## config.mk

```make
export PLATFORM = ihp-sg13g2
export DESIGN_NAME = seg7_scan
export DESIGN_NICKNAME = d
export VERILOG_FILES = /design/src/rtl/seg_pkg.sv /design/src/rtl/seg_prescale.sv /design/src/rtl/seg7_scan.sv
export SDC_FILE = /design/constraint.sdc
export NUM_CORES = 1
export LEC_CHECK = 0
export BUFFER_PORTS_ARGS = -buffer_cell sg13g2_buf_2
export CAP_MARGIN = 25
export CORE_UTILIZATION = 40
export DETAILED_ROUTE_END_ITERATION = 8
export REMOVE_ABC_BUFFERS = 1
export SLEW_MARGIN = 20
export SYNTH_ARGS = -nofsm -noshare
export SYNTH_HDL_FRONTEND = slang
export SYNTH_SLANG_ARGS = --single-unit
```

## constraint.sdc

```tcl
create_clock -name clk -period 2.1 [get_ports clk]
set_input_delay 0.315 -clock clk [delete_from_list [all_inputs] [get_ports clk]]
set_output_delay 0.315 -clock clk [all_outputs]
set_load 0.05 [all_outputs]
```

## src/rtl/seg_pkg.sv

```systemverilog
// Shared definitions for the 7-segment display scan blocks.
package seg_pkg;

   localparam int SEG_NDIG = 4;
   localparam int IDXW     = $clog2(SEG_NDIG);
   localparam int SEL_W    = 32;

   localparam logic [SEL_W-1:0] AN_OFF = '1;

   typedef enum logic {
      GUARD = 1'b0,
      DRIVE = 1'b1
   } slot_state_t;

   // One-cold anode select; callers truncate to their digit count.
   function automatic logic [SEL_W-1:0] digit_sel(input logic [4:0] i_idx);
      return ~(SEL_W'(1) << i_idx);
   endfunction

endpackage

```

## src/rtl/seg_prescale.sv

```systemverilog
// Free-running DIV-cycle counter with a single-cycle wrap strike on the last count.
module seg_prescale
   import seg_pkg::*;
#(
   parameter  int DIV = 50000,
   localparam int CW  = (DIV > 1) ? $clog2(DIV) : 1
) (
   input  logic          i_clk,
   input  logic          i_rst_n,
   output logic [CW-1:0] o_cnt,
   output logic          o_wrap
);

   logic [CW-1:0] r_cnt;

   assign o_wrap = (r_cnt == CW'(DIV - 1));
   assign o_cnt  = r_cnt;

   always_ff @(posedge i_clk or negedge i_rst_n) begin
      if (!i_rst_n) begin
         r_cnt <= '0;
      end else if (o_wrap) begin
         r_cnt <= '0;
      end else begin
         r_cnt <= r_cnt + CW'(1);
      end
   end

endmodule

```

## src/rtl/seg7_scan.sv

```systemverilog
// Multiplexed NDIG-digit common-anode scanner: double-buffered hex value,
// per-slot guard blanking and optional leading-zero suppression.
module seg7_scan
   import seg_pkg::*;
#(
   parameter int NDIG  = SEG_NDIG,
   parameter int DIV   = 50000,
   parameter int BLANK = 16
) (
   input  logic                    clk,
   input  logic                    rst_n,
   input  logic                    load,
   input  logic [4*NDIG-1:0]       din,
   input  logic                    lz_en,
   output logic [3:0]              x,
   output logic [NDIG-1:0]         an,
   output logic [$clog2(NDIG)-1:0] idx,
   output logic                    frame
);

   localparam int IW = $clog2(NDIG);
   localparam int CW = $clog2(DIV);

   logic [CW-1:0]     w_cnt;
   logic              w_wrap;
   logic              w_frame_wrap;

   slot_state_t       r_state;
   slot_state_t       w_state_nxt;

   logic [IW-1:0]     r_idx;
   logic [IW-1:0]     w_idx_nxt;
   logic [4*NDIG-1:0] r_pending;
   logic [4*NDIG-1:0] r_active;
   logic [4*NDIG-1:0] w_active_nxt;
   logic [NDIG-1:0]   w_blank;
   logic              w_zrun;
   logic [NDIG-1:0]   w_sel;
   logic [NDIG-1:0]   r_an;
   logic [NDIG-1:0]   w_an_nxt;
   logic [3:0]        r_x;
   logic [3:0]        w_x_nxt;
   logic              r_frame;

   seg_prescale #(
      .DIV (DIV)
   ) u_prescale (
      .i_clk   (clk),
      .i_rst_n (rst_n),
      .o_cnt   (w_cnt),
      .o_wrap  (w_wrap)
   );

   assign w_frame_wrap = w_wrap && (r_idx == IW'(NDIG - 1));

   // Display data only swaps at the frame boundary so a frame never mixes old and new.
   assign w_active_nxt = w_frame_wrap ? (load ? din : r_pending) : r_active;

   always_comb begin
      w_idx_nxt = r_idx;
      if (w_wrap) begin
         w_idx_nxt = (r_idx == IW'(NDIG - 1)) ? '0 : r_idx + IW'(1);
      end
   end

   // A digit above 0 is blank when it and everything above it are zero.
   always_comb begin
      w_blank = '0;
      w_zrun  = 1'b1;
      for (int i = NDIG - 1; i >= 1; i--) begin
         w_zrun     = w_zrun && (w_active_nxt[4*i +: 4] == 4'h0);
         w_blank[i] = w_zrun;
      end
   end

   always_comb begin
      w_x_nxt = 4'h0;
      for (int i = 0; i < NDIG; i++) begin
         if (w_idx_nxt == IW'(i)) begin
            w_x_nxt = w_active_nxt[4*i +: 4];
         end
      end
   end

   assign w_sel = NDIG'(digit_sel(5'(w_idx_nxt)));

   always_ff @(posedge clk or negedge rst_n) begin
      if (!rst_n) begin
         r_state <= GUARD;
      end else begin
         r_state <= w_state_nxt;
      end
   end

   // Outputs are computed from next-cycle state so they register in step with it.
   always_comb begin
      w_state_nxt = r_state;
      w_an_nxt    = NDIG'(AN_OFF);
      case (r_state)
         GUARD:   if (w_cnt == CW'(BLANK - 1)) w_state_nxt = DRIVE;
         DRIVE:   if (w_wrap)                  w_state_nxt = GUARD;
         default: w_state_nxt = GUARD;
      endcase
      if ((w_state_nxt == DRIVE) && !(lz_en && w_blank[w_idx_nxt])) begin
         w_an_nxt = w_sel;
      end
   end

   always_ff @(posedge clk or negedge rst_n) begin
      if (!rst_n) begin
         r_idx     <= '0;
         r_pending <= '0;
         r_active  <= '0;
         r_an      <= NDIG'(AN_OFF);
         r_x       <= 4'h0;
         r_frame   <= 1'b0;
      end else begin
         r_idx    <= w_idx_nxt;
         r_active <= w_active_nxt;
         r_an     <= w_an_nxt;
         r_x      <= w_x_nxt;
         r_frame  <= w_frame_wrap;
         if (load) begin
            r_pending <= din;
         end
      end
   end

   assign x     = r_x;
   assign an    = r_an;
   assign idx   = r_idx;
   assign frame = r_frame;

endmodule

```

==> metrics, run 1 <==
status complete, but fails checks; violated checks max-fanout violations; H-tree levels 4; Final Skew a little over 3 ps; Max clock buf depth 2; Worst-Margin Slew between 400 and 500 ps; endpoint arrival time on the critical path between 1500 and 2000 ps; clk sinks 60; compound-cell area share of the yosys netlist 0.0604; CP endpoint kind flop; crit path time final approximately 1600 ps; WL/cell 25.9 microns; Clock Latency Late Sink 330 ps; vias 1876; synthesized flop and latch total 60; TritonCTS clock tree built; HP Class in -> reg; initial antenna violation count 0; Layout fillers roughly 700; Final nets about 320; largest family of logic cells by synthesized area simple AND/OR/NAND/NOR gates; Post-Syn Area per Cell 20.8 sq um; n_diodes 0; # DRC 0; Slew Limit Fails 0; Max-Cap Viols 0; mux cell area share after synthesis 0.114; Ys Warns 1; simple-gate area share of the yosys netlist 0.149; PortBufs 30; LEAKAGE roughly 440 nW; gpl congestion 0.464; final hold slack ~200 ps; hold depth 2; Peak VDD IR 3500 uV; Pwr Total around 0.0026 W; Chip Width ~150 microns; endpoints failing setup 0; PD cells about 450 nW/um^2; Post-Synthesis Cell Area about 5000 sq um; RSZ-0062 raised after global routing no; Worst EP required around 2300 ps; setup bufs post-CTS 0; sequential share of the synthesized area 0.593; Layout area overhead 15.4%; number of optimization iterations in the first detailed-route pass 4; overall die area about 21000 sq um; setup TNS 0 ps; Rel. slew slack 0.822; Synth top area share 0.593; Clock Pin Slew Worst Setup and Hold Paths ~30 ps; GRT Overall Usage 0.0548; DP Area around 5300 sq um; area of the multi-input gates about 1800 sq um; largest net degree at the start of global routing 17; Yosys cell types 32; share of cells above drive strength 1 0.178; Detailed Place HPWL roughly 5900 microns; CTS Hold Bufs 0; synth top area cells dfrbpq_1, mux2_1, xnor2_1, a21oi_1, nor2_1; vias in the first global route approximately 2100; CP Launch Type flop; max-fanout violation count 1; crit-path max FO 8; post-CTS resize count 0; first-pass GRT wire length 12900 microns; num rows 29; Core Region ~12000 sq um; total CTS buffers 17; gr ovfl total 0; CTS root buf buf_4; initial core utilization 0.408; Die Y-Extent ~150 microns; Tap Cells 0; number of routed nets with antenna violations 0; FMAX 634 MHz; fin area between 5000 and 6000 sq um; xor/xnor cell area share of the yosys netlist 0.0439; Main synth FF type dfrbpq_1; Crit Path Category reg -> reg; Vias/cell roughly 6.2; Final period util 0.751; Reg2Reg Depth 6; 1st-iter DRT viols 78; I/O Pins 31; Routed WL 7880 microns; Final Hold Fails 0; Syn Inst Count ~240; Yosys top cell by area dfrbpq_1; register area a little under 3000 sq um
==> where the power goes <==
part	switching [W]	total [W]	internal, W
sequential	0.0000121	0.00157	0.00156
combinational	0.0000476	0.0000916	0.0000441
clock	0.000320	0.000898	0.000578
total	0.000379	0.00256	0.00218
==> metrics by stage <==
| stage | worst slack [ps] | instances | utilization |
|---|---|---|---|
| 3_3_place_gp | 517 | 283 | 0.436 |
| 6_report | 524 | 304 | 0.471 |
| 4_1_cts | 514 | 304 | 0.471 |
| 2_1_floorplan | 438 | 230 | - |
| 3_5_place_dp | 483 | 283 | 0.436 |
| 5_1_grt | 351 | 304 | 0.471 |
==> sequential cells by signal (all words and copies together) (netlist names) <==
register / cells
an: 4
r_pending: 16
u_prescale.o_cnt: 16
idx: 2
x: 4
frame: 1
r_state: 1
r_active: 16
==> cells by family (layout without fill, tap and decap cells) <==
group	after synthesis	in the layout
xor gates and xnor gates	15	15
DFF	60	60
muxes	30	30
and+or+nand+nor	76	76
AOI/OAI and AO/OA	30	30
buffers and inverters	27	93
==> synth_stat cells (all sizes together), types with 8 or more instances <==
| cell type | n |
|---|---|
| a21oi | 13 |
| buf | 8 |
| dfrbpq | 60 |
| inv | 19 |
| mux2 | 29 |
| nand2 | 13 |
| nand3 | 8 |
| nor2 | 16 |
| nor4 | 8 |
| o21ai | 10 |
| xnor2 | 9 |
==> per-layer routing <==
| metal | share of wire | GRT usage | up-vias | wire (microns) |
|---|---|---|---|---|
| Metal1 | - | - | 1015 | - |
| Metal2 | 0.52 | 0.133 | 838 | 4120 |
| Metal3 | 0.46 | 0.0911 | 23 | 3660 |
| Metal4 | 0.013 | 0 | 0 | 104 |
| Metal5 | 0 | 0 | - | 0 |
==> worst max-delay path, cell delays in order (launching register included) <==
cell	delay (ps)
dfrbpq_1	260
inv_1	120
nor4_1	420
nand2_2	240
buf_1	180
buf_1	120
o21ai_1	90
==> worst paths after layout <==
kind                                       startpoint                     end  slack, ps
worst max-delay path                 idx[0]$_DFF_PN0_   r_active[3]$_DFF_PN0_        520
worst min-delay path                           din[7]  r_pending[7]$_DFF_PN0_        200
worst max register to register       idx[0]$_DFF_PN0_   r_active[3]$_DFF_PN0_        520
worst min register to register  r_active[3]$_DFF_PN0_   r_active[3]$_DFF_PN0_        290
max in group asynchronous                       rst_n  r_pending[8]$_DFF_PN0_       1290
min in group asynchronous                       rst_n        idx[0]$_DFF_PN0_        210
==> layout make-up <==
| class | count | share of cell area |
|---|---|---|
| clock inverter | 4 | 0.00381 |
| clock buffer | 17 | 0.0685 |
| inverter | 19 | 0.0184 |
| timing repair buffer | 53 | 0.0774 |
| sequential | 60 | 0.514 |
| multi-input combinational | 151 | 0.318 |
==> layout by cell type, fill, tap and decap left out, types with 5 or more instances in the layout <==
cell | netlist | layout
a21oi_1 | 13 | 13
buf_1 | 4 | 21
buf_2 | 2 | 32
buf_8 | 2 | 16
dfrbpq_1 | 60 | 60
inv_1 | 18 | 22
mux2_1 | 29 | 29
nand2_1 | 11 | 11
nand3_1 | 8 | 8
nor2_1 | 16 | 16
nor3_1 | 5 | 5
nor4_1 | 8 | 8
o21ai_1 | 10 | 10
xnor2_1 | 9 | 9
xor2_1 | 6 | 6
No activity file was read; power rests on OpenSTA's default activity.
==> inputs of run 2 (changes only) <==
--- a/config.mk
+++ b/config.mk
@@ -5,6 +5,7 @@
 export SDC_FILE = /design/constraint.sdc
 export NUM_CORES = 1
 export LEC_CHECK = 0
+export ABC_AREA = 1
 export BUFFER_PORTS_ARGS = -buffer_cell sg13g2_buf_2
 export CAP_MARGIN = 25
 export CORE_UTILIZATION = 40
==> constraint.sdc (replaced) <==
create_clock -name clk -period 1.4 [get_ports clk]
set_input_delay 0.21 -clock clk [delete_from_list [all_inputs] [get_ports clk]]
set_output_delay 0.21 -clock clk [all_outputs]
set_load 0.05 [all_outputs]
==> metrics, run 2 <==
placed insts around 360; area of the multi-input gates ~1700 sq um; Chip Width roughly 140 microns; most common cell in the netlist dfrbpq_1; non-filler cells, final around 400; share of cells above drive strength 1 0.264; Max-Cap Viols 0; Routed WL 8210 microns; gr ovfl total 0; Synth top area share 0.612; vias in the first global route about 2300; Final period util 1.03; register area 2940 sq um; 1st-iter DRT viols between 90 and 100; n_diodes 0; Worst-Margin Slew 319 ps; number of optimization iterations in the first detailed-route pass 5; Final Util 0.547; Final Hold Fails 0; Slew Limit Fails 0; synthesized flop and latch total 60; first-pass GRT wire length around 14000 microns; initial antenna violation count 0; largest net degree at the start of global routing 17; overall die area about 21000 sq um; number of routed nets with antenna violations 0; Clock Pin Slew Worst Setup and Hold Paths approximately 30 ps; Yosys top cell by area dfrbpq_1; Metal2 Wirelength 4550 microns; synth top area cells dfrbpq_1, nand2_1, mux2_1, inv_1, nand2b_1; Final WS setup -46.9 ps; FMAX 691 MHz; crit-path max FO 7; Post-Synthesis Cell Area between 4000 and 5000 sq um; Peak VDD IR 8430 uV; Worst EP required between 1500 and 2000 ps; endpoint arrival time on the critical path 1650 ps; Max clock buf depth 2; crit path time final 1450 ps; Final Skew about 3.8 ps; Final nets about 420; GRT Overall Usage 0.0578; CTS root buf buf_4; TritonCTS clock tree built; endpoints failing setup 4; Layout area overhead 31.3%; Syn Inst Count ~270; Post-Syn Area per Cell roughly 18 sq um; Clock Latency Late Sink between 300 and 400 ps; sequential share of the synthesized area 0.612; max-fanout violation count 1; gpl congestion between 0.4 and 0.5; RSZ-0062 raised after global routing yes; Metal3 WL 3480 microns; Metal4 wire length ~180 microns; Die Y-Extent around 140 microns; Core Region 11500 sq um; most frequent cells in the layout buf_1, dfrbpq_1, buf_2; status complete, but fails checks; PD cells about 600 nW/um^2; vias ~2100; I/O Pins 31; CP Launch Type flop; initial core utilization 0.416; Vias/cell a little over 5; top routing layer in use Metal4; clk sinks 60; total CTS buffers 17; Tap Cells 0; Crit Path Category reg -> reg; top post-synthesis cells by count dfrbpq_1, nand2_1, inv_1, nor2_1; WL/cell approximately 20 microns; num rows 28; commonest non-fill, non-tap cell in the layout buf_1; violated checks max-fanout violations, negative setup slack; Rel. slew slack 0.873; Main synth FF type dfrbpq_1; H-tree levels 4; CP endpoint kind flop; Layout fillers 643; HP Class in -> reg; CTS Hold Bufs 0; Yosys cell types 23; LEAKAGE around 360 nW; Detailed Place HPWL between 5000 and 6000 microns; Ys Warns 1; PortBufs 30; # DRC 0
## run 2: critical path, stage by stage, from the launching register on
cell,delay [ps]
dfrbpq_1,190
nand2_1,80
nor3_2,140
nand4_1,170
buf_4,140
buf_8,90
nand2_2,30
nand2_2,70
nor2_2,60
nand2_2,50
nand2_2,40
nand2_2,50
nor2_2,140
nor3_2,70
## run 2: area by class of cell
cell class	count	area share
clock inverter	4	0.00345
clock buffer	17	0.0622
multi-input combinational	164	0.271
sequential	60	0.467
inverter	35	0.0302
timing repair buffer	125	0.166
## run 2: path summary, 6_finish.rpt
kind,startpoint,to,slack (ps),cells after the start
worst max register to register,u_prescale.o_cnt[9]$_DFF_PN0_,an[2]$_DFF_PN1_,-50,13
worst max-delay path,u_prescale.o_cnt[9]$_DFF_PN0_,an[2]$_DFF_PN1_,-50,13
min in group asynchronous,rst_n,r_pending[10]$_DFF_PN0_,100,1
worst min register to register,r_active[0]$_DFF_PN0_,r_active[0]$_DFF_PN0_,320,1
worst min-delay path,din[10],r_pending[10]$_DFF_PN0_,80,2
max in group asynchronous,rst_n,x[0]$_DFF_PN0_,860,3
## run 2: per-stage QoR
| stage | power [W] | setup slack, ps | hold slack [ps] | TNS, ps | instance area [sq um] |
|---|---|---|---|---|---|
| finish | 0.00379 | -46.9 | 81.3 | -148 | 6310 |
| global route | 0.00392 | -173 | 55.4 | -1240 | 6310 |
| CTS | 0.00382 | -5.59 | 75.4 | -15.9 | 6250 |
| detailed placement | 0.00246 | -48.7 | 313 | -231 | 5580 |
| global placement | 0.00246 | -28.3 | 309 | -120 | 5580 |
| floorplan | 0.00239 | -395 | 258 | -3990 | 4710 |
## run 2: where the power goes
| part | switching [W] | internal [W] | total (W) |
|---|---|---|---|
| clock | 0.000485 | 0.000868 | 0.00135 |
| combinational | 0.0000672 | 0.0000561 | 0.000123 |
| sequential | 0.00000804 | 0.00231 | 0.00232 |
| total | 0.000560 | 0.00323 | 0.00379 |
## run 2: cell families (layout without fill, tap and decap cells)
group | Yosys count | in the layout | share of synthesized area
AO/OA/AOI/OAI | 14 | 14 | 0.0283
XOR/XNOR | 9 | 9 | 0.0272
buffers and inverters | 41 | 181 | 0.0582
flip-flops | 60 | 60 | 0.612
multiplexers | 12 | 12 | 0.0453
AND/OR/NAND/NOR | 129 | 129 | 0.229
## run 2: per-layer routing
metal   GRT usage  vias up
Metal5          0        -
Metal4    0.00263        0
Metal3     0.0863       31
Metal2      0.151      893
Metal1          -     1172
## run 2: what timing repair did
item,CTS,global route
setup buffers,22,3
gates resized for setup,20,17
endpoints found under the setup margin,8,13
pin swaps,6,10
